This run uses the ASAP7 PDK with modified .lib files. The gates' delay, capacitance and power values were changed, so the results differ from those of the original ASAP7. The other PDK files (.lef, .gds, wire RC) are unchanged.

$ cat src/rtl/board_state_mem.sv
`default_nettype none
// +----------------------------------------------------------------------+
// | board_state_mem : R x C piece-code board with start-position load,   |
// | two-step moves, direct square writes and a circular undo history.    |
// | Revision 1.0                                                         |
// +----------------------------------------------------------------------+
module board_state_mem #(
  parameter int ROW_BITS   = 3,
  parameter int COL_BITS   = 3,
  parameter int PIECE_W    = 4,
  parameter int UNDO_DEPTH = 16
) (
  input  logic                                             CLK,
  input  logic                                             RESET,
  input  logic                                             MOVE_VALID,
  input  logic [ROW_BITS+COL_BITS-1:0]                     MOVE_SRC,
  input  logic [ROW_BITS+COL_BITS-1:0]                     MOVE_DST,
  input  logic                                             UNDO_VALID,
  input  logic                                             WR_VALID,
  input  logic [ROW_BITS+COL_BITS-1:0]                     WR_ADDR,
  input  logic [PIECE_W-1:0]                               WR_PIECE,
  output logic                                             READY,
  output logic                                             DONE,
  output logic                                             CMD_ERR,
  output logic [$clog2(UNDO_DEPTH):0]                      UNDO_COUNT,
  output logic [(2**(ROW_BITS+COL_BITS))*PIECE_W-1:0]      BOARD_OUT
);

  localparam int A  = ROW_BITS + COL_BITS;
  localparam int N  = 2**A;
  localparam int R  = 2**ROW_BITS;
  localparam int PW = $clog2(UNDO_DEPTH);
  localparam int CW = PW + 1;
  localparam logic [CW-1:0] FULL_COUNT = CW'(UNDO_DEPTH);

  typedef enum logic [1:0] {
    ST_INIT  = 2'd0,
    ST_IDLE  = 2'd1,
    ST_MOVE2 = 2'd2,
    ST_UNDO2 = 2'd3
  } state_t;

  state_t               state, state_next;
  logic [PIECE_W-1:0]   board [N];
  logic [A-1:0]         hist_src  [UNDO_DEPTH];
  logic [A-1:0]         hist_dst  [UNDO_DEPTH];
  logic [PIECE_W-1:0]   hist_sp   [UNDO_DEPTH];
  logic [PIECE_W-1:0]   hist_dold [UNDO_DEPTH];

  logic [A-1:0]         init_k, init_k_next;
  logic [PW-1:0]        wr_ptr, ptr_next, top_ptr;
  logic [CW-1:0]        count_next;
  logic                 ready_next, done_next, err_next;
  logic                 bw_en;
  logic [A-1:0]         bw_addr;
  logic [PIECE_W-1:0]   bw_data;
  logic [A-1:0]         pend_addr, pend_addr_next;
  logic [PIECE_W-1:0]   pend_data, pend_data_next;
  logic                 push;
  logic [PIECE_W-1:0]   src_piece, dst_piece;

  assign src_piece = board[MOVE_SRC];
  assign dst_piece = board[MOVE_DST];
  assign top_ptr   = wr_ptr - PW'(1);

  // Starting position: black on rows 0/1, white on rows R-2/R-1.
  function automatic logic [PIECE_W-1:0] init_piece(input logic [A-1:0] sq);
    logic [ROW_BITS-1:0] row;
    logic [2:0]          col8;
    logic [2:0]          back;
    logic [PIECE_W-1:0]  p;
    row  = sq[A-1:COL_BITS];
    col8 = 3'(sq[COL_BITS-1:0]);
    case (col8)
      3'd0, 3'd7: back = 3'd4;
      3'd1, 3'd6: back = 3'd2;
      3'd2, 3'd5: back = 3'd3;
      3'd3:       back = 3'd5;
      default:    back = 3'd6;
    endcase
    p = '0;
    if (row == '0) begin
      p[2:0]         = back;
      p[PIECE_W-1]   = 1'b1;
    end else if (row == ROW_BITS'(1)) begin
      p[2:0]         = 3'd1;
      p[PIECE_W-1]   = 1'b1;
    end else if (row == ROW_BITS'(R-2)) begin
      p[2:0]         = 3'd1;
    end else if (row == ROW_BITS'(R-1)) begin
      p[2:0]         = back;
    end
    return p;
  endfunction

  always_ff @(posedge CLK) begin
    if (RESET) state <= ST_INIT;
    else       state <= state_next;
  end

  always_comb begin
    state_next     = state;
    init_k_next    = init_k;
    ptr_next       = wr_ptr;
    count_next     = UNDO_COUNT;
    ready_next     = 1'b0;
    done_next      = 1'b0;
    err_next       = 1'b0;
    bw_en          = 1'b0;
    bw_addr        = '0;
    bw_data        = '0;
    pend_addr_next = pend_addr;
    pend_data_next = pend_data;
    push           = 1'b0;
    case (state)
      ST_INIT: begin
        bw_en       = 1'b1;
        bw_addr     = init_k;
        bw_data     = init_piece(init_k);
        init_k_next = init_k + A'(1);
        if (init_k == A'(N-1)) begin
          state_next = ST_IDLE;
          ready_next = 1'b1;
        end
      end
      ST_IDLE: begin
        ready_next = 1'b1;
        if (UNDO_VALID) begin
          err_next = MOVE_VALID | WR_VALID;
          if (UNDO_COUNT == '0) begin
            err_next = 1'b1;
          end else begin
            ptr_next       = top_ptr;
            count_next     = UNDO_COUNT - CW'(1);
            bw_en          = 1'b1;
            bw_addr        = hist_dst[top_ptr];
            bw_data        = hist_dold[top_ptr];
            pend_addr_next = hist_src[top_ptr];
            pend_data_next = hist_sp[top_ptr];
            state_next     = ST_UNDO2;
            ready_next     = 1'b0;
          end
        end else if (MOVE_VALID) begin
          err_next = WR_VALID;
          if ((MOVE_SRC == MOVE_DST) || (src_piece[2:0] == 3'd0)) begin
            err_next = 1'b1;
          end else begin
            bw_en          = 1'b1;
            bw_addr        = MOVE_DST;
            bw_data        = src_piece;
            push           = 1'b1;
            ptr_next       = wr_ptr + PW'(1);
            // A full history keeps its count; the oldest slot is overwritten.
            count_next     = (UNDO_COUNT == FULL_COUNT) ? FULL_COUNT : UNDO_COUNT + CW'(1);
            pend_addr_next = MOVE_SRC;
            pend_data_next = '0;
            state_next     = ST_MOVE2;
            ready_next     = 1'b0;
          end
        end else if (WR_VALID) begin
          bw_en      = 1'b1;
          bw_addr    = WR_ADDR;
          bw_data    = WR_PIECE;
          count_next = '0;
          done_next  = 1'b1;
        end
      end
      ST_MOVE2, ST_UNDO2: begin
        bw_en      = 1'b1;
        bw_addr    = pend_addr;
        bw_data    = pend_data;
        state_next = ST_IDLE;
        done_next  = 1'b1;
        ready_next = 1'b1;
      end
      default: state_next = ST_INIT;
    endcase
  end

  always_ff @(posedge CLK) begin
    if (RESET) begin
      init_k     <= '0;
      wr_ptr     <= '0;
      UNDO_COUNT <= '0;
      READY      <= 1'b0;
      DONE       <= 1'b0;
      CMD_ERR    <= 1'b0;
      pend_addr  <= '0;
      pend_data  <= '0;
      for (int i = 0; i < N; i++) board[i] <= '0;
    end else begin
      init_k     <= init_k_next;
      wr_ptr     <= ptr_next;
      UNDO_COUNT <= count_next;
      READY      <= ready_next;
      DONE       <= done_next;
      CMD_ERR    <= err_next;
      pend_addr  <= pend_addr_next;
      pend_data  <= pend_data_next;
      if (bw_en) board[bw_addr] <= bw_data;
    end
  end

  always_ff @(posedge CLK) begin
    if (push) begin
      hist_src[wr_ptr]  <= MOVE_SRC;
      hist_dst[wr_ptr]  <= MOVE_DST;
      hist_sp[wr_ptr]   <= src_piece;
      hist_dold[wr_ptr] <= dst_piece;
    end
  end

  for (genvar g = 0; g < N; g++) begin : g_flat
    assign BOARD_OUT[g*PIECE_W +: PIECE_W] = board[g];
  end

endmodule
`default_nettype wire

$ cat config.mk
export PLATFORM = asap7
export DESIGN_NAME = board_state_mem
export DESIGN_NICKNAME = d
export VERILOG_FILES = /design/src/rtl/board_state_mem.sv
export SDC_FILE = /design/constraint.sdc
export NUM_CORES = 1
export LEC_CHECK = 0
export BC_NLDM_LIB_FILES = /design/modified/asap7sc7p5t_AO_RVT_FF_nldm_211120.lib /design/modified/asap7sc7p5t_INVBUF_RVT_FF_nldm_220122.lib /design/modified/asap7sc7p5t_OA_RVT_FF_nldm_211120.lib /design/modified/asap7sc7p5t_SIMPLE_RVT_FF_nldm_211120.lib /design/modified/asap7sc7p5t_SEQ_RVT_FF_nldm_220123.lib
export BUFFER_PORTS_ARGS = -buffer_cell BUFx2_ASAP7_75t_R
export CORE_MARGIN = 0.5
export CORE_UTILIZATION = 55
export CORNER = BC
export CTS_CLUSTER_SIZE = 14
export DETAILED_ROUTE_END_ITERATION = 10
export GPL_TIMING_DRIVEN = 0
export PLACE_DENSITY = 0.81
export SLEW_MARGIN = 0
export SYNTH_ARGS = -nofsm -noshare
export SYNTH_HDL_FRONTEND = slang
export SYNTH_SLANG_ARGS = --single-unit
$ cat constraint.sdc
# times in ps, capacitances in fF
create_clock -name CLK -period 750 [get_ports CLK]
set_clock_uncertainty 15 [all_clocks]
set_input_delay 225 -clock CLK [delete_from_list [all_inputs] [get_ports CLK]]
set_output_delay 225 -clock CLK [all_outputs]
set_load 1 [all_outputs]
$ cat asap7_excerpts/config.mk
# Excerpt of asap7/config.mk
# The design's config.mk overrides what is set with ?=.
export DONT_USE_CELLS          = *x1p*_ASAP7* *xp*_ASAP7*
export DONT_USE_CELLS          += SDF* ICG*
export PLACE_DENSITY ?= 0.60
export MIN_ROUTING_LAYER       ?= M2
export MIN_CLK_ROUTING_LAYER   ?= M4
export MAX_ROUTING_LAYER       ?= M7
$ cat asap7_excerpts/tech.lef
# Excerpt of asap7/lef/asap7_tech_1x_201209.lef
LAYER M2
  TYPE ROUTING ;
  DIRECTION HORIZONTAL ;
  WIDTH 0.018 ;
  PITCH 0.045 0.036 ;
END M2
LAYER M3
  TYPE ROUTING ;
  DIRECTION VERTICAL ;
  PITCH 0.036 ;
  WIDTH 0.018 ;
END M3
LAYER M4
  TYPE ROUTING ;
  DIRECTION HORIZONTAL ;
  PITCH 0.048 ;
  WIDTH 0.024 ;
END M4
LAYER M5
  TYPE ROUTING ;
  DIRECTION VERTICAL ;
  PITCH 0.048 ;
  WIDTH 0.024 ;
END M5
LAYER M6
  TYPE ROUTING ;
  DIRECTION HORIZONTAL ;
  PITCH 0.064 ;
  WIDTH 0.032 ;
END M6
LAYER M7
  TYPE ROUTING ;
  DIRECTION VERTICAL ;
  PITCH 0.064 ;
  WIDTH 0.032 ;
  TYPE ROUTING ;
  DIRECTION VERTICAL ;
END M7
# Excerpt of asap7/lef/asap7sc7p5t_28_R_1x_220121a.lef
SITE asap7sc7p5t
  CLASS CORE ;
  SIZE 0.054 BY 0.270 ;
END asap7sc7p5t
$ cat asap7_excerpts/setRC.tcl
# Excerpt of asap7/setRC.tcl
# kohm/um and fF/um, for estimates until the routed wires are extracted.
set_layer_rc -layer M2 -resistance 4.62311E-02 -capacitance 1.84542E-01
set_layer_rc -layer M3 -resistance 3.63251E-02 -capacitance 1.53955E-01
set_layer_rc -layer M4 -resistance 2.03083E-02 -capacitance 1.89434E-01
set_layer_rc -layer M5 -resistance 1.93005E-02 -capacitance 1.71593E-01
set_layer_rc -layer M6 -resistance 1.18619E-02 -capacitance 1.76146E-01
set_layer_rc -layer M7 -resistance 1.25311E-02 -capacitance 1.47030E-01
set_wire_rc -signal -resistance 3.23151E-02 -capacitance 1.73323E-01
set_wire_rc -clock -resistance 5.13971E-02 -capacitance 1.44549E-01
$ cat asap7_excerpts/modified/cells.lib
/* modified .lib (not the original values) */
/* Excerpt of the modified library that the flow read. It holds, for a selection of cell families,
   the type with the most total area after synthesis of run 1. It also covers part of the worst
   setup path after synthesis of run 1. Delay tables are given for some arcs of that path, cut to
   the rows and columns near its slews and loads. Where several tables fit an arc's edges, the
   slowest sets its delay; tables that set no delay on this path are left out. Further tables are
   examples, with their first few index points only. All files have the units and conditions of the
   first. Everything else is left out. */
/* /design/modified/asap7sc7p5t_AO_RVT_FF_nldm_211120.lib (modified) */
library (asap7sc7p5t_AO_RVT_FF_nldm_211120) {
  delay_model : table_lookup;
  capacitive_load_unit (1,ff);
  leakage_power_unit : "1pW";
  time_unit : "1ps";
  voltage_unit : "1V";
  nom_voltage : 0.77;
  lu_table_template (delay_template_7x7_x1) {
    variable_1 : input_net_transition;
    variable_2 : total_output_net_capacitance;
  }
  cell (AO21x1_ASAP7_75t_R) {
    area : 0.08748;
    leakage_power () {
      value : 91.0368;
    }
    pin (Y) {
      direction : output;
      function : "(A1 * A2) + (B)";
    }
    pin (A1) {
      direction : input;
      capacitance : 0.78741;
      rise_capacitance : 0.78741;
      fall_capacitance : 0.776728;
    }
    pin (A2) {
      direction : input;
      capacitance : 0.8054;
      rise_capacitance : 0.8054;
      fall_capacitance : 0.805181;
    }
    pin (B) {
      direction : input;
      capacitance : 0.805768;
      rise_capacitance : 0.796059;
      fall_capacitance : 0.805768;
    }
  }
  cell (AOI221x1_ASAP7_75t_R) {
    area : 0.20412;
    pin (Y) {
      direction : output;
      function : "(!A1 * !B1 * !C) + (!A1 * !B2 * !C) + (!A2 * !B1 * !C) + (!A2 * !B2 * !C)";
      timing () {
        related_pin : "B1";
        timing_sense : negative_unate;
        timing_type : combinational;
        when : "(A1 * !A2 * B2 * !C)";
        cell_fall (delay_template_7x7_x1) {
          index_1 ("20, 40, 80");
          index_2 ("0.72, 1.44");
          values ( \
            "13.5346, 16.5992", \
            "17.2997, 21.1228", \
            "22.3316, 27.2609" \
          );
        }
      }
    }
    pin (A1) {
      direction : input;
      capacitance : 1.23909;
      rise_capacitance : 1.21742;
      fall_capacitance : 1.23909;
    }
    pin (A2) {
      direction : input;
      capacitance : 1.18073;
      rise_capacitance : 1.16806;
      fall_capacitance : 1.18073;
    }
    pin (B1) {
      direction : input;
      capacitance : 1.24213;
      rise_capacitance : 1.22234;
      fall_capacitance : 1.24213;
    }
    pin (B2) {
      direction : input;
      capacitance : 1.19024;
      rise_capacitance : 1.17849;
      fall_capacitance : 1.19024;
    }
    pin (C) {
      direction : input;
      capacitance : 1.21074;
      rise_capacitance : 1.21074;
      fall_capacitance : 1.20925;
    }
  }
}
/* /design/modified/asap7sc7p5t_INVBUF_RVT_FF_nldm_220122.lib (modified) */
library (asap7sc7p5t_INVBUF_RVT_FF_nldm_211120) {
  lu_table_template (delay_template_7x7_x1) {
    variable_1 : input_net_transition;
    variable_2 : total_output_net_capacitance;
  }
  cell (BUFx2_ASAP7_75t_R) {
    area : 0.0729;
    leakage_power () {
      value : 100.025;
    }
    pin (Y) {
      direction : output;
      function : "A";
    }
    pin (A) {
      direction : input;
      capacitance : 0.525108;
      rise_capacitance : 0.525108;
      fall_capacitance : 0.524802;
    }
  }
  cell (BUFx3_ASAP7_75t_R) {
    area : 0.08748;
    pin (Y) {
      direction : output;
      function : "A";
      timing () {
        related_pin : "A";
        timing_sense : positive_unate;
        timing_type : combinational;
        cell_fall (delay_template_7x7_x1) {
          index_1 ("5, 10, 20");
          index_2 ("5.76, 11.52, 23.04");
          values ( \
            "20.4626, 26.4118, 37.6662", \
            "22.4569, 28.4084, 39.6799", \
            "26.283, 32.2504, 43.5128" \
          );
        }
      }
    }
    pin (A) {
      direction : input;
      capacitance : 0.631097;
      rise_capacitance : 0.630963;
      fall_capacitance : 0.631097;
    }
  }
  cell (INVx1_ASAP7_75t_R) {
    area : 0.04374;
    leakage_power () {
      value : 31.6377;
    }
    pin (Y) {
      direction : output;
      function : "!A";
      timing () {
        related_pin : "A";
        timing_sense : negative_unate;
        timing_type : combinational;
        cell_rise (delay_template_7x7_x1) {
          index_1 ("5, 10, 20");
          index_2 ("0.72, 1.44, 2.88");
          values ( \
            "5.66287, 7.81609, 12.0325", \
            "7.27438, 9.64965, 13.847", \
            "9.55497, 12.7101, 17.6817" \
          );
        }
      }
    }
    pin (A) {
      direction : input;
      capacitance : 0.622182;
      rise_capacitance : 0.622147;
      fall_capacitance : 0.622182;
    }
  }
}
/* /design/modified/asap7sc7p5t_OA_RVT_FF_nldm_211120.lib (modified) */
library (asap7sc7p5t_OA_RVT_FF_nldm_211120) {
  lu_table_template (delay_template_7x7_x1) {
    variable_1 : input_net_transition;
    variable_2 : total_output_net_capacitance;
  }
  power_lut_template (power_template_7x7_x1) {
    variable_1 : input_transition_time;
    variable_2 : total_output_net_capacitance;
  }
  cell (OA211x2_ASAP7_75t_R) {
    area : 0.11664;
    leakage_power () {
      value : 88.9947;
    }
    pin (Y) {
      direction : output;
      function : "(A1 * B * C) + (A2 * B * C)";
      timing () {
        related_pin : "A2";
        timing_sense : positive_unate;
        timing_type : combinational;
        cell_fall (delay_template_7x7_x1) {
          index_1 ("10, 20, 40, 80");
          index_2 ("1.44, 2.88");
          values ( \
            "35.3362, 39.5154", \
            "39.925, 44.1046", \
            "48.3822, 52.5276", \
            "61.0074, 65.4069" \
          );
        }
      }
      internal_power () {
        related_pin : "C";
        when : "(!A1 * A2 * B)";
        rise_power (power_template_7x7_x1) {
          index_1 ("5, 10, 20");
          index_2 ("1.44, 2.88, 5.76");
          values ( \
            "0.258802, 0.265568, 0.275981", \
            "0.256402, 0.262939, 0.273442", \
            "0.253423, 0.258945, 0.262166" \
          );
        }
      }
    }
    pin (A1) {
      direction : input;
      capacitance : 0.714339;
      rise_capacitance : 0.708363;
      fall_capacitance : 0.714339;
    }
    pin (A2) {
      direction : input;
      capacitance : 0.752953;
      rise_capacitance : 0.752488;
      fall_capacitance : 0.752953;
    }
    pin (B) {
      direction : input;
      capacitance : 0.576862;
      rise_capacitance : 0.576862;
      fall_capacitance : 0.567984;
    }
    pin (C) {
      direction : input;
      capacitance : 0.590385;
      rise_capacitance : 0.590385;
      fall_capacitance : 0.579667;
    }
  }
}
/* /design/modified/asap7sc7p5t_SIMPLE_RVT_FF_nldm_211120.lib (modified) */
library (asap7sc7p5t_SIMPLE_RVT_FF_nldm_250407) {
  lu_table_template (delay_template_7x7) {
    variable_1 : input_net_transition;
    variable_2 : total_output_net_capacitance;
  }
  power_lut_template (power_template_7x7) {
    variable_1 : input_transition_time;
    variable_2 : total_output_net_capacitance;
  }
  cell (AND3x1_ASAP7_75t_R) {
    area : 0.08748;
    cell_leakage_power : 66.4168;
    leakage_power () {
      value : 66.4168;
    }
    pin (Y) {
      direction : output;
      function : "(A * B * C)";
      timing () {
        related_pin : "A";
        timing_sense : positive_unate;
        timing_type : combinational;
        cell_rise (delay_template_7x7) {
          index_1 ("5, 10, 20");
          index_2 ("0.72, 1.44, 2.88");
          values ( \
            "15.7137, 18.2676, 22.6285", \
            "16.9664, 19.5061, 23.8603", \
            "19.4497, 22.0027, 26.3705" \
          );
        }
      }
    }
    pin (A) {
      direction : input;
      capacitance : 0.640256;
      rise_capacitance : 0.639374;
      fall_capacitance : 0.640256;
    }
    pin (B) {
      direction : input;
      capacitance : 0.600198;
      rise_capacitance : 0.600198;
      fall_capacitance : 0.58925;
    }
    pin (C) {
      direction : input;
      capacitance : 0.632509;
      rise_capacitance : 0.632509;
      fall_capacitance : 0.620808;
    }
  }
  cell (NAND2x1_ASAP7_75t_R) {
    area : 0.08748;
    cell_leakage_power : 62.7996;
    leakage_power () {
      value : 62.7996;
    }
    pin (Y) {
      direction : output;
      function : "(!A) + (!B)";
      internal_power () {
        related_pin : "B";
        rise_power (power_template_7x7) {
          index_1 ("5, 10");
          index_2 ("0.72, 1.44");
          values ( \
            "0.176115, 0.19255", \
            "0.160627, 0.174886" \
          );
        }
      }
    }
    pin (A) {
      direction : input;
      capacitance : 1.14372;
      rise_capacitance : 1.14372;
      fall_capacitance : 1.10803;
    }
    pin (B) {
      direction : input;
      capacitance : 1.14538;
      rise_capacitance : 1.14368;
      fall_capacitance : 1.14538;
    }
  }
  cell (NAND3x1_ASAP7_75t_R) {
    area : 0.16038;
    pin (Y) {
      direction : output;
      function : "(!A) + (!B) + (!C)";
      timing () {
        related_pin : "B";
        timing_sense : negative_unate;
        timing_type : combinational;
        cell_rise (delay_template_7x7) {
          index_1 ("20, 40");
          index_2 ("1.44, 2.88");
          values ( \
            "15.0703, 18.7994", \
            "19.9425, 24.6434" \
          );
        }
      }
    }
    pin (A) {
      direction : input;
      capacitance : 1.50592;
      rise_capacitance : 1.50125;
      fall_capacitance : 1.50592;
    }
    pin (B) {
      direction : input;
      capacitance : 1.46488;
      rise_capacitance : 1.46488;
      fall_capacitance : 1.4173;
    }
    pin (C) {
      direction : input;
      capacitance : 1.41341;
      rise_capacitance : 1.41341;
      fall_capacitance : 1.36073;
    }
  }
  cell (NOR2x1_ASAP7_75t_R) {
    area : 0.08748;
    cell_leakage_power : 48.1665;
    leakage_power () {
      value : 48.1665;
    }
    pin (Y) {
      direction : output;
      function : "(!A * !B)";
      timing () {
        related_pin : "A";
        timing_sense : negative_unate;
        timing_type : combinational;
        cell_rise (delay_template_7x7) {
          index_1 ("5, 10");
          index_2 ("0.72, 1.44");
          values ( \
            "8.92376, 11.4083", \
            "10.5267, 13.0905" \
          );
        }
      }
    }
    pin (A) {
      direction : input;
      capacitance : 1.37269;
      rise_capacitance : 1.32647;
      fall_capacitance : 1.37269;
    }
    pin (B) {
      direction : input;
      capacitance : 1.39128;
      rise_capacitance : 1.39128;
      fall_capacitance : 1.38881;
    }
  }
  cell (OR3x1_ASAP7_75t_R) {
    area : 0.08748;
    cell_leakage_power : 51.6928;
    leakage_power () {
      value : 51.6928;
    }
    pin (Y) {
      direction : output;
      function : "(A) + (B) + (C)";
    }
    pin (A) {
      direction : input;
      capacitance : 0.575252;
      rise_capacitance : 0.575252;
      fall_capacitance : 0.574171;
    }
    pin (B) {
      direction : input;
      capacitance : 0.539605;
      rise_capacitance : 0.529285;
      fall_capacitance : 0.539605;
    }
    pin (C) {
      direction : input;
      capacitance : 0.568716;
      rise_capacitance : 0.557183;
      fall_capacitance : 0.568716;
    }
  }
  cell (OR5x1_ASAP7_75t_R) {
    area : 0.11664;
    pin (Y) {
      direction : output;
      function : "(A) + (B) + (C) + (D) + (E)";
      timing () {
        related_pin : "D";
        timing_sense : positive_unate;
        timing_type : combinational;
        cell_fall (delay_template_7x7) {
          index_1 ("5, 10, 20");
          index_2 ("0.72, 1.44, 2.88");
          values ( \
            "53.9668, 59.4909, 68.4641", \
            "55.5909, 61.1182, 70.0684", \
            "58.4677, 63.9948, 72.9399" \
          );
        }
      }
    }
    pin (A) {
      direction : input;
      capacitance : 0.499259;
      rise_capacitance : 0.499259;
      fall_capacitance : 0.497584;
    }
    pin (B) {
      direction : input;
      capacitance : 0.459781;
      rise_capacitance : 0.449754;
      fall_capacitance : 0.459781;
    }
    pin (C) {
      direction : input;
      capacitance : 0.458017;
      rise_capacitance : 0.447504;
      fall_capacitance : 0.458017;
    }
    pin (D) {
      direction : input;
      capacitance : 0.458374;
      rise_capacitance : 0.447044;
      fall_capacitance : 0.458374;
    }
    pin (E) {
      direction : input;
      capacitance : 0.494251;
      rise_capacitance : 0.4822;
      fall_capacitance : 0.494251;
    }
  }
  cell (XNOR2x2_ASAP7_75t_R) {
    area : 0.16038;
    cell_leakage_power : 158.996;
    leakage_power () {
      value : 158.996;
    }
    pin (Y) {
      direction : output;
      function : "(A * B) + (!A * !B)";
      timing () {
        related_pin : "A";
        timing_sense : non_unate;
        timing_type : combinational;
        cell_rise (delay_template_7x7) {
          index_1 ("5, 10, 20");
          index_2 ("1.44, 2.88, 5.76");
          values ( \
            "33.3838, 37.0343, 43.5883", \
            "35.244, 38.9032, 45.4506", \
            "38.4998, 42.1543, 48.7186" \
          );
        }
      }
    }
    pin (A) {
      direction : input;
      capacitance : 1.16882;
      rise_capacitance : 1.1619;
      fall_capacitance : 1.16882;
    }
    pin (B) {
      direction : input;
      capacitance : 1.09549;
      rise_capacitance : 1.09549;
      fall_capacitance : 0.991674;
    }
  }
}
/* /design/modified/asap7sc7p5t_SEQ_RVT_FF_nldm_220123.lib (modified) */
library (asap7sc7p5t_SEQ_RVT_FF_nldm_220123) {
  lu_table_template (delay_template_7x7) {
    variable_1 : input_net_transition;
    variable_2 : total_output_net_capacitance;
  }
  power_lut_template (passive_power_template_7x1) {
    variable_1 : input_transition_time;
  }
  cell (DFFHQNx1_ASAP7_75t_R) {
    area : 0.2916;
    leakage_power () {
      value : 141.656;
    }
    pin (QN) {
      direction : output;
      function : "IQN";
      timing () {
        related_pin : "CLK";
        timing_sense : non_unate;
        timing_type : rising_edge;
        cell_rise (delay_template_7x7) {
          index_1 ("5, 10, 20");
          index_2 ("0.72, 1.44");
          values ( \
            "34.0924, 37.4571", \
            "35.6811, 39.0055", \
            "38.2706, 41.6373" \
          );
        }
      }
    }
    pin (CLK) {
      direction : input;
      capacitance : 0.480249;
      rise_capacitance : 0.476053;
      fall_capacitance : 0.480249;
      internal_power () {
        when : "(!D * !QN)";
        fall_power (passive_power_template_7x1) {
          index_1 ("5, 10, 20");
          values ( \
            "0.452562, 0.448909, 0.445657" \
          );
        }
      }
    }
    pin (D) {
      direction : input;
      capacitance : 0.571642;
      rise_capacitance : 0.571642;
      fall_capacitance : 0.569716;
    }
    ff (IQN,IQNN) {
      clocked_on : "CLK";
      next_state : "!D";
    }
  }
}
The following results are with the modified .lib, not the original.
The excerpt's cells in the synthesized netlist of run 1 --
Cells by type:
- DFFHQNx1 | count 606, area 176.710 sq um
- NAND2x1 | count 753, area 65.872 sq um
- OA211x2 | count 418, area 48.756 sq um
- AO21x1 | count 345, area 30.181 sq um
- BUFx2 | count 397, area 28.941 sq um
- NOR2x1 | count 293, area 25.632 sq um
- AND3x1 | count 235, area 20.558 sq um
- INVx1 | count 444, area 19.421 sq um
- OR3x1 | count 190, area 16.621 sq um
- OR5x1 | count 18, area 2.100 sq um
- XNOR2x2 | count 9, area 1.443 sq um
- BUFx3 | count 16, area 1.400 sq um
- NAND3x1 | count 6, area 0.962 sq um
- AOI221x1 | count 2, area 0.408 sq um
- types not in the excerpt (26) | count 700, area 77.434 sq um
- total | count 4432, area 516.438 sq um

Worst setup path after synthesis of run 1, arc by arc --
No wires, ideal clock.
Start of the path: path type input to register, input arrival 225.0 ps
Arc by arc:
- BUFx4f | timing arc A -> Y, edges fall -> fall, input slew 0.0 ps, output load 6.07 fF, arc delay 16.8 ps, arrival at the output 241.8 ps
- BUFx12f | timing arc A -> Y, edges fall -> fall, input slew 13.4 ps, output load 10.91 fF, arc delay 20.4 ps, arrival at the output 262.2 ps
- BUFx3 | timing arc A -> Y, edges fall -> fall, input slew 11.4 ps, output load 7.41 fF, arc delay 24.7 ps, arrival at the output 286.9 ps
- OA211x2 | timing arc A2 -> Y, edges fall -> fall, input slew 19.1 ps, output load 0.54 fF, arc delay 36.9 ps, arrival at the output 323.8 ps
- OR3x1 | timing arc B -> Y, edges fall -> fall, input slew 13.5 ps, output load 1.42 fF, arc delay 40.9 ps, arrival at the output 364.7 ps
- NAND3x1 | timing arc B -> Y, edges fall -> rise, input slew 21.3 ps, output load 1.95 fF, arc delay 16.7 ps, arrival at the output 381.4 ps
- AOI221x1 | timing arc B1 -> Y, edges rise -> fall, input slew 21.9 ps, output load 0.46 fF, arc delay 12.8 ps, arrival at the output 394.1 ps
- OR5x1 | timing arc D -> Y, edges fall -> fall, input slew 17.3 ps, output load 2.63 fF, arc delay 70.7 ps, arrival at the output 464.8 ps
- BUFx6f | timing arc A -> Y, edges fall -> fall, input slew 37.2 ps, output load 11.44 fF, arc delay 30.7 ps, arrival at the output 495.5 ps
- OA21x2 | timing arc A1 -> Y, edges fall -> fall, input slew 17.4 ps, output load 6.35 fF, arc delay 40.5 ps, arrival at the output 536.0 ps
- BUFx6f | timing arc A -> Y, edges fall -> fall, input slew 30.1 ps, output load 6.51 fF, arc delay 25.7 ps, arrival at the output 561.6 ps
- OR4x2 | timing arc A -> Y, edges fall -> fall, input slew 12.0 ps, output load 4.40 fF, arc delay 61.8 ps, arrival at the output 623.5 ps
- OA211x2 | timing arc A2 -> Y, edges fall -> fall, input slew 34.6 ps, output load 0.81 fF, arc delay 44.3 ps, arrival at the output 667.7 ps
- AO21x1 | timing arc B -> Y, edges fall -> fall, input slew 14.8 ps, output load 0.57 fF, arc delay 15.6 ps, arrival at the output 683.4 ps
At the end point: arrival time 683.4 ps, data required time 727.3 ps, slack 43.9 ps

The following results are with the modified .lib, not the original.
==> impl_metrics.json, run 1 <==
{
  "run_status": "completed",
  "fmax_mhz": 1370,
  "critical_path.most_common_cell": "BUFx2",
  "leakage_nw": 387,
  "critPathSlowestCell": "OR5x1",
  "number_of_cells_produced_by_synthesis": 4432,
  "holdCritStartpoint": "pend_addr[1]",
  "largest_family_of_logic_cells_by_synthesized_area": "simple AND/OR/NAND/NOR gates",
  "synth_fp_nets": 4459,
  "regToRegSetupSlack_ps": 171,
  "post-route-drc-count": 0,
  "worstHoldEndpoint": "pend_addr[1]",
  "criticalPathCategory": "input port to flip-flop",
  "ys_seq_elements": 606,
  "rr_worst_depth": 14,
  "synthAdderAreaFrac_pct": 0,
  "yosys.area_share.simple_pct": 28.7,
  "slew_violations": 0,
  "final_area_um2": 561,
  "die-height_um": 31.6,
  "timing.critical_path.arrival_ps": 800,
  "min_delay_path_depth": 1,
  "synth-compound-area-share_pct": 26.3,
  "post_route_cells_drive_above_1_share_pct": 35.4,
  "p_int_mw": 1.53,
  "wl_per_cell_um": 3.49,
  "n_fill_cell": 4939,
  "worstSetupEndpointType": "flip-flop",
  "sort_of_element_at_the_start_of_the_critical_path": "input port",
  "cts.sinks": 606,
  "ys.warnings.count": 1,
  "wirelength_um": 17600,
  "power.net_switching_mw": 0.720,
  "diodes": 0,
  "pin_count_of_the_biggest_net_entering_global_routing": 15,
  "io_pins": 291,
  "worst-slew-pin-transition_ps": 111,
  "cpPeakStageDelay_ps": 78,
  "placed_area_um2": 545,
  "first_global_vias": 38328,
  "maximum_ir_drop_on_the_vdd_rail_v": 0.00277,
  "final-setup-viol-count": 0,
  "drt.antenna.violating_nets": 0,
  "synth_cell_area_um2": 516,
  "worstReg2RegEnd": "board[62][0]",
  "drt_first_iter_violations": 1380,
  "power.total_mw": 2.25,
  "grt_first_pass_wirelength_um": 24400,
  "design.final.nets": 4791,
  "cp_cell_instances": "BUFx2 > INVx1 > BUFx2 > BUFx2 > OR3x1 > NAND3x1 > AOI221x1 > OR5x1 > BUFx6f > OAI21x1 > BUFx2 > OA211x2 > BUFx2 > AND3x1 > AO21x1",
  "pwr-share-seq_pct": 35.3,
  "detailed_route_vias_per_instance": 9.03,
  "root_buf_cell": "BUFx8",
  "yosys.cell_types.count": 40,
  "worst-path-max-fanout": 10,
  "slew_headroom_pct": 65.4,
  "final.hold.worst_slack_ps": 26.7,
  "clock_path_buffers": 3,
  "timing.final.crit_share_pct": 97.4,
  "die-area_um2": 1000,
  "share_clk_of_total_power_pct": 47.8,
  "cts_max_level": 2,
  "number_of_buffer_and_inverter_stages_on_the_critical_path": 7,
  "vias": 45588,
  "r2r_start": "wr_ptr[1]",
  "maxCapViolCount": 0,
  "synth-async-reset-ratio_pct": 0,
  "design.core.area_um2": 933,
  "numCtsBuffers": 49,
  "post_synth_xor_area_fraction_pct": 0.528,
  "post-cts-setup-buffers": 0,
  "switching_share_pct": 31.9,
  "post_cts.resized_instances": 0,
  "count_of_final_hold_check_violations": 0,
  "global_route.overflow_total": 0,
  "post_synth.cell_area_avg_um2": 0.117,
  "initial_core_util_pct": 55.4,
  "worst_skew_pair_later_pin_latency_ps": 102,
  "hold_class": "flip-flop to flip-flop",
  "share_comb_of_total_power_pct": 16.9,
  "detail_route.first_pass.iterations": 5,
  "critPathTopFamily": "buffers and inverters",
  "port_buffers": 281,
  "layout-area-overhead-vs-synth_pct": 8.72,
  "place.gp.congestion": 0.727,
  "groute.usage.overall_pct": 20.3,
  "cts.clk_slew.worst_paths_ps": 12,
  "tritoncts": "done",
  "final.min_clock_period_ps": 730,
  "cellPowerDensity_nw_per_um2": 4010,
  "rows": 113,
  "cts_hold_repair.buffers": 0,
  "synth-seq-area-share_pct": 34.2,
  "grt_setup_unrepaired": "false",
  "place_hpwl_um": 13300,
  "cp_data_required_time_ps": 820,
  "die_width_um": 31.6,
  "synth-main-ff-cell": "DFFHQNx1"
}
==> area by class of cell <==
cell class	instances	area, um^2	area share [%]
multi-input combinational	2946	287	51.0
buffer	434	33.6	5.99
sequential	606	177	31.5
tap	283	8.25	1.47
clock inverter	3	1.22	0.218
timing repair buffer	281	20.5	3.65
clock buffer	50	15.1	2.68
inverter	446	19.5	3.48
==> registers in the layout (all words and copies together), names as in the netlist <==
register	flops
hist_dold	64
state	2
UNDO_COUNT	5
pend_data	4
READY	1
pend_addr	6
DONE	1
board	256
hist_dst	96
hist_sp	64
CMD_ERR	1
hist_src	96
wr_ptr	4
init_k	6
==> stage by stage <==
stage	TNS (ps)	utilization, %	instances	worst slack, ps
6_report	0	60.2	5049	19.8
4_1_cts	0	60.2	5049	54.3
3_5_place_dp	-10409	58.5	4996	-48.3
2_1_floorplan	0	-	4432	43.9
3_3_place_gp	-10522	58.5	4996	-48.6
5_1_grt	0	60.2	5049	36.1
==> power groups by stage <==
stage               clock, mW  sequential (mW)  combinational (mW)
CTS                      1.06            0.796               0.367
floorplan                   0            0.819               0.289
detailed placement          0            0.821               0.366
global placement            0            0.821               0.365
finish                   1.08            0.796               0.380
global route             1.10            0.796               0.382
==> Yosys cell counts (9+ instances only) <==
library cell	number	share of area, %
OR4x1	47	0.93
NOR2x1	293	5.0
AND3x1	235	4.0
BUFx3	16	0.27
OR2x2	17	0.29
NAND2x1	753	13
BUFx2	397	5.6
BUFx6f	13	0.37
AO32x1	16	0.36
XNOR2x2	9	0.28
OA21x2	383	7.6
AO21x1	345	5.8
DFFHQNx1	606	34
OAI22x1	13	0.37
AO222x2	10	0.34
AND2x2	41	0.69
OAI21x1	23	0.52
OR3x1	190	3.2
AND4x1	55	1.1
AOI21x1	11	0.25
AO221x1	9	0.25
OR5x1	18	0.41
INVx1	444	3.8
OA211x2	418	9.4
==> worst max path at each step <==
stage                start            to  slack [ps]  cells after the start
4_1_cts        MOVE_SRC[2]  board[36][3]          54                     15
6_report       MOVE_SRC[2]  board[36][3]          20                     15
2_1_floorplan  MOVE_SRC[1]  board[24][3]          44                     14
3_5_place_dp   MOVE_SRC[2]  board[36][3]         -48                     15
3_3_place_gp   MOVE_SRC[2]  board[36][3]         -49                     15
5_1_grt        MOVE_SRC[2]  board[50][3]          36                     16
==> cell usage in the layout (no fill, tap or decap), types with 44 or more instances in the layout <==
cell        n
OA21x2    383
AND4x1     55
OR3x1     190
OR4x1      47
INVx1     444
BUFx16f    44
AND3x1    235
NAND2x1   753
AO21x1    345
NOR2x1    293
BUFx2     679
OA211x2   418
DFFHQNx1  606
==> layer usage <==
metal  share of wire [%]  wire (um)  global-route usage [%]
M4                    18       3190                    8.49
M2                    29       5110                    43.2
M7                 0.057         10                  0.0779
M6                  0.32         56                   0.215
M5                   5.6        995                    6.72
M3                    47       8280                    40.9
==> kinds of logic (layout without fill, tap and decap cells) <==
kind of cell | count (synthesis) | after routing
DFF | 606 | 606
AOI/OAI and AO/OA | 1265 | 1265
buffers and inverters | 880 | 1214
and+or+nand+nor | 1664 | 1664
xor gates and xnor gates | 17 | 17
No activity file was read; power rests on OpenSTA's default activity.
==> inputs of run 2 (changes only) <==
- GPL_TIMING_DRIVEN: 0 -> default
The following results are with the modified .lib, not the original.
==> impl_metrics.json, run 2 (synthesized netlist as in run 1, its figures left out) <==
{
  "share_clk_of_total_power_pct": 48.9,
  "worst_skew_pair_later_pin_latency_ps": 101,
  "share_comb_of_total_power_pct": 15.6,
  "grt_setup_unrepaired": "false",
  "groute.usage.overall_pct": 16.3,
  "hold_class": "flip-flop to flip-flop",
  "post-cts-setup-buffers": 0,
  "clock_path_buffers": 3,
  "post_route_cells_drive_above_1_share_pct": 32.7,
  "diodes": 0,
  "cts_max_level": 2,
  "m3_wirelength_um": 6880,
  "m4_wirelength_um": 2220,
  "largest_register_ffs": 256,
  "highest_layer": "M7",
  "cp_cell_instances": "BUFx5 > INVx2 > OA211x2 > OR3x1 > NAND3x1 > AOI221x1 > OR5x1 > BUFx6f > BUFx3 > OA21x2 > AO221x1 > BUFx6f > BUFx3 > AND3x1 > AO21x1",
  "power.net_switching_mw": 0.697,
  "worstSetupEndpointType": "flip-flop",
  "criticalPathCategory": "input port to flip-flop",
  "postLayoutSetupSlackWorst_ps": 86.8,
  "fmax_mhz": 1510,
  "first_global_vias": 35637,
  "maximum_ir_drop_on_the_vdd_rail_v": 0.00380,
  "slew_headroom_pct": -10.4,
  "design.final.nets": 4565,
  "global_route.overflow_total": 0,
  "cts_hold_repair.buffers": 0,
  "violations_in_the_final_reports": "slew limit",
  "io_pins": 291,
  "rr_worst_depth": 12,
  "detail_route.first_pass.iterations": 5,
  "place.gp.congestion": 0.669,
  "worst-path-max-fanout": 17,
  "final.min_clock_period_ps": 663,
  "mostFrequentLayoutCells": "753 x NAND2x1, 604 x DFFHQNx1, 442 x INVx1, 418 x OA211x2, 383 x OA21x2",
  "final-setup-viol-count": 0,
  "wl_per_cell_um": 2.91,
  "cpPeakStageDelay_ps": 65,
  "layout-area-overhead-vs-synth_pct": 6.94,
  "grt_first_pass_wirelength_um": 20400,
  "cts.sinks": 606,
  "tritoncts": "done",
  "cp_data_required_time_ps": 823,
  "detailed_route_vias_per_instance": 8.60,
  "cts.clk_slew.worst_paths_ps": 13,
  "vias": 41566,
  "registers.top_by_ff_count": "board",
  "die-area_um2": 1000,
  "worst-slew-pin-transition_ps": 353,
  "critPathSlowestCell": "OR5x1",
  "min_delay_path_depth": 1,
  "detail_route.wirelength.m2_um": 4470,
  "layout_commonest_cell": "NAND2x1",
  "pwr-share-seq_pct": 35.5,
  "p_int_mw": 1.55,
  "die_width_um": 31.6,
  "post_cts.resized_instances": 0,
  "place_hpwl_um": 9980,
  "die-height_um": 31.6,
  "slew_violations": 32,
  "rows": 113,
  "numCtsBuffers": 49,
  "sort_of_element_at_the_start_of_the_critical_path": "input port",
  "switching_share_pct": 31.0,
  "initial_core_util_pct": 55.4,
  "timing.final.crit_share_pct": 88.4,
  "regToRegSetupSlack_ps": 131,
  "setup_total_negative_slack_ps": 0,
  "root_buf_cell": "BUFx8",
  "wirelength_um": 14100,
  "drt.antenna.violating_nets": 0,
  "leakage_nw": 386,
  "port_buffers": 290,
  "post-route-drc-count": 0,
  "drt_first_iter_violations": 1108,
  "pin_count_of_the_biggest_net_entering_global_routing": 101,
  "count_of_final_hold_check_violations": 0,
  "design.core.area_um2": 933,
  "timing.critical_path.arrival_ps": 736,
  "place_ws_ps": 4.39,
  "run_status": "complete, but fails checks",
  "largestRegisters": "board x256, hist_dst x96, hist_src x96",
  "cellPowerDensity_nw_per_um2": 4060,
  "maxCapViolCount": 0
}
run 2: cell types whose count changed in the layout (fill, tap and decap cells not counted), moves of 3 or more:
cell     change
OR4x2       +12
OR4x1       -12
BUFx3      +103
BUFx6f      +67
BUFx2      -383
BUFx12f      -3
BUFx4f       -5
run 2: final timing paths:
| path | start | endpoint |
|---|---|---|
| worst max-delay path | MOVE_SRC[0] | board[36][3] |
| worst min-delay path | pend_addr[1] | pend_addr[1] |
| worst max register to register | wr_ptr[0] | board[56][0] |
| worst min register to register | pend_addr[1] | pend_addr[1] |
run 2: power by group through the flow:
stage	Sequential, mW	Clock (mW)	Combinational (mW)
floorplan	0.819	0	0.289
global placement	0.822	0	0.340
detailed placement	0.822	0	0.341
CTS	0.797	1.09	0.343
global route	0.797	1.13	0.357
finish	0.797	1.10	0.351
run 2: per-stage QoR:
step	utilization, %	area (um^2)	power, mW	hold slack [ps]	instances
2_1_floorplan	-	516	1.11	24.4	4432
3_3_place_gp	57.4	535	1.16	25.7	4770
3_5_place_dp	57.4	535	1.16	25.4	4770
4_1_cts	59.2	552	2.23	26.2	4833
5_1_grt	59.2	552	2.29	28.1	4833
6_report	59.2	552	2.24	26.3	4833
run 2: area by class of cell:
type	count	area, um^2
Multi-Input combinational cell	2946	287
Clock buffer	59	15.7
Tap cell	283	8.25
Clock inverter	4	1.69
Fill cell	4773	380
Inverter	446	19.6
Sequential cell	606	177
Timing Repair Buffer	489	43.5
run 2: per-layer routing:
layer  track usage (%)  up-vias
M3                33.8     3890
M7               0.384        -
M4                5.02      472
M6              0.0948        8
M2                36.9    21992
M5                2.91       16
M1                   -    15188
run 2: worst max-delay path: cells and delay by family:
kind,cells,cell delay (ps)
buf+inv,6,174
compound gates,5,160
simple gates,4,149
==> inputs of run 3 (changes only) <==
- RECOVER_POWER: default -> 25
The following results are with the modified .lib, not the original.
==> impl_metrics.json, run 3 (synthesized netlist as in run 1, its figures left out) <==
{
  "highest_layer": "M7",
  "detail_route.first_pass.iterations": 4,
  "pwr-share-seq_pct": 35.5,
  "worst_skew_pair_later_pin_latency_ps": 100,
  "post-route-drc-count": 0,
  "timing.final.crit_share_pct": 91.5,
  "m3_wirelength_um": 6870,
  "final.min_clock_period_ps": 687,
  "detailed_route_vias_per_instance": 8.60,
  "setup_total_negative_slack_ps": 0,
  "pin_count_of_the_biggest_net_entering_global_routing": 101,
  "grt_first_pass_wirelength_um": 20400,
  "largest_register_ffs": 256,
  "m4_wirelength_um": 2190,
  "wirelength_um": 14100,
  "detail_route.wirelength.m2_um": 4510,
  "place_hpwl_um": 9980,
  "share_clk_of_total_power_pct": 48.9,
  "root_buf_cell": "BUFx8",
  "place.gp.congestion": 0.669,
  "storage_element_area_um2": 177,
  "cts_hold_repair.buffers": 0,
  "post_route_cells_drive_above_1_share_pct": 32.7,
  "global_route.overflow_total": 0,
  "worstSetupEndpointType": "flip-flop",
  "placed_area_um2": 535,
  "groute.usage.overall_pct": 16.3,
  "p_int_mw": 1.55,
  "numCtsBuffers": 49,
  "io_pins": 291,
  "design.core.area_um2": 933,
  "timing.critical_path.arrival_ps": 756,
  "die_width_um": 31.6,
  "power.net_switching_mw": 0.697,
  "mostFrequentLayoutCells": "753 x NAND2x1, 604 x DFFHQNx1, 442 x INVx1, 418 x OA211x2, 383 x OA21x2",
  "slew_headroom_pct": -25.7,
  "drt_first_iter_violations": 1150,
  "min_delay_path_depth": 1,
  "drt.antenna.violating_nets": 0,
  "cp_data_required_time_ps": 820,
  "diodes": 0,
  "slew_violations": 91,
  "switching_share_pct": 31.1,
  "cts.clk_slew.worst_paths_ps": 13,
  "tritoncts": "done",
  "layout-area-overhead-vs-synth_pct": 6.91,
  "cellPowerDensity_nw_per_um2": 4070,
  "fmax_mhz": 1460,
  "grt_setup_unrepaired": "false",
  "worst-path-max-fanout": 56,
  "vias": 41571,
  "run_status": "complete, but fails checks",
  "n_fill_cell": 4773,
  "hold_class": "flip-flop to flip-flop",
  "criticalPathCategory": "input port to flip-flop",
  "layout_commonest_cell": "NAND2x1",
  "violations_in_the_final_reports": "slew limit",
  "initial_core_util_pct": 55.4,
  "registers.top_by_ff_count": "board",
  "maxCapViolCount": 0,
  "final_area_um2": 552,
  "sort_of_element_at_the_start_of_the_critical_path": "input port",
  "die-area_um2": 1000,
  "rows": 113,
  "wl_per_cell_um": 2.91,
  "cts_max_level": 2,
  "worst-slew-pin-transition_ps": 402,
  "post-cts-setup-buffers": 0,
  "share_comb_of_total_power_pct": 15.6,
  "clock_path_buffers": 3,
  "design.final.nets": 4565,
  "rr_worst_depth": 12,
  "first_global_vias": 35637,
  "largestRegisters": "board x256, hist_dst x96, hist_src x96",
  "maximum_ir_drop_on_the_vdd_rail_v": 0.00379,
  "count_of_final_hold_check_violations": 0,
  "cts.sinks": 606,
  "final-setup-viol-count": 0,
  "post_cts.resized_instances": 0,
  "leakage_nw": 386,
  "multi_input_comb_area_um2": 287,
  "port_buffers": 290,
  "die-height_um": 31.6
}
[run 3: cell type report]
cell class / instances / area share, %
well taps: 283 / 1.49
repair buffers: 489 / 7.86
flip-flops and latches: 606 / 32.0
inverters: 446 / 3.54
clock buffers: 59 / 2.85
multi-input cells: 2946 / 51.9
clock inverters: 4 / 0.306
[run 3: critical path: stages]
cell and delay [ps]:
BUFx2 137, INVx1 33, BUFx2 87, NAND3x1 45, AOI21x1 35, OA211x2 53
BUFx6f 25, NAND2x1 37, AO21x1 16
[run 3: final timing paths]
path,start,to,slack [ps]
max,RESET,board[62][0],63
min,pend_addr[1],pend_addr[1],26
max reg2reg,wr_ptr[0],board[57][1],128
min reg2reg,pend_addr[1],pend_addr[1],26
[run 3: power groups by stage]
stage               Sequential (mW)  Combinational, mW  Clock, mW
finish                        0.797              0.351       1.10
detailed placement            0.822              0.341          0
global route                  0.797              0.357       1.13
floorplan                     0.819              0.289          0
global placement              0.822              0.340          0
CTS                           0.797              0.343       1.09
[run 3: metrics by stage]
| stage | std cells | worst slack (ps) | utilization, % | hold slack [ps] | power (mW) |
|---|---|---|---|---|---|
| after floorplan | 4432 | 43.9 | - | 24.4 | 1.11 |
| after global placement | 4770 | 7.35 | 57.4 | 25.7 | 1.16 |
| after detailed placement | 4770 | 4.39 | 57.4 | 25.4 | 1.16 |
| after CTS | 4833 | 107 | 59.2 | 26.2 | 2.23 |
| after global routing | 4833 | 70.6 | 59.2 | 28.1 | 2.29 |
| final | 4833 | 63.4 | 59.2 | 26.3 | 2.25 |
[run 3: metal layers]
layer / GRT usage [%] / up-vias
M1: - / 15188
M2: 36.9 / 22081
M3: 33.8 / 3813
M4: 5.02 / 465
M5: 2.91 / 16
M6: 0.0948 / 8
M7: 0.384 / -
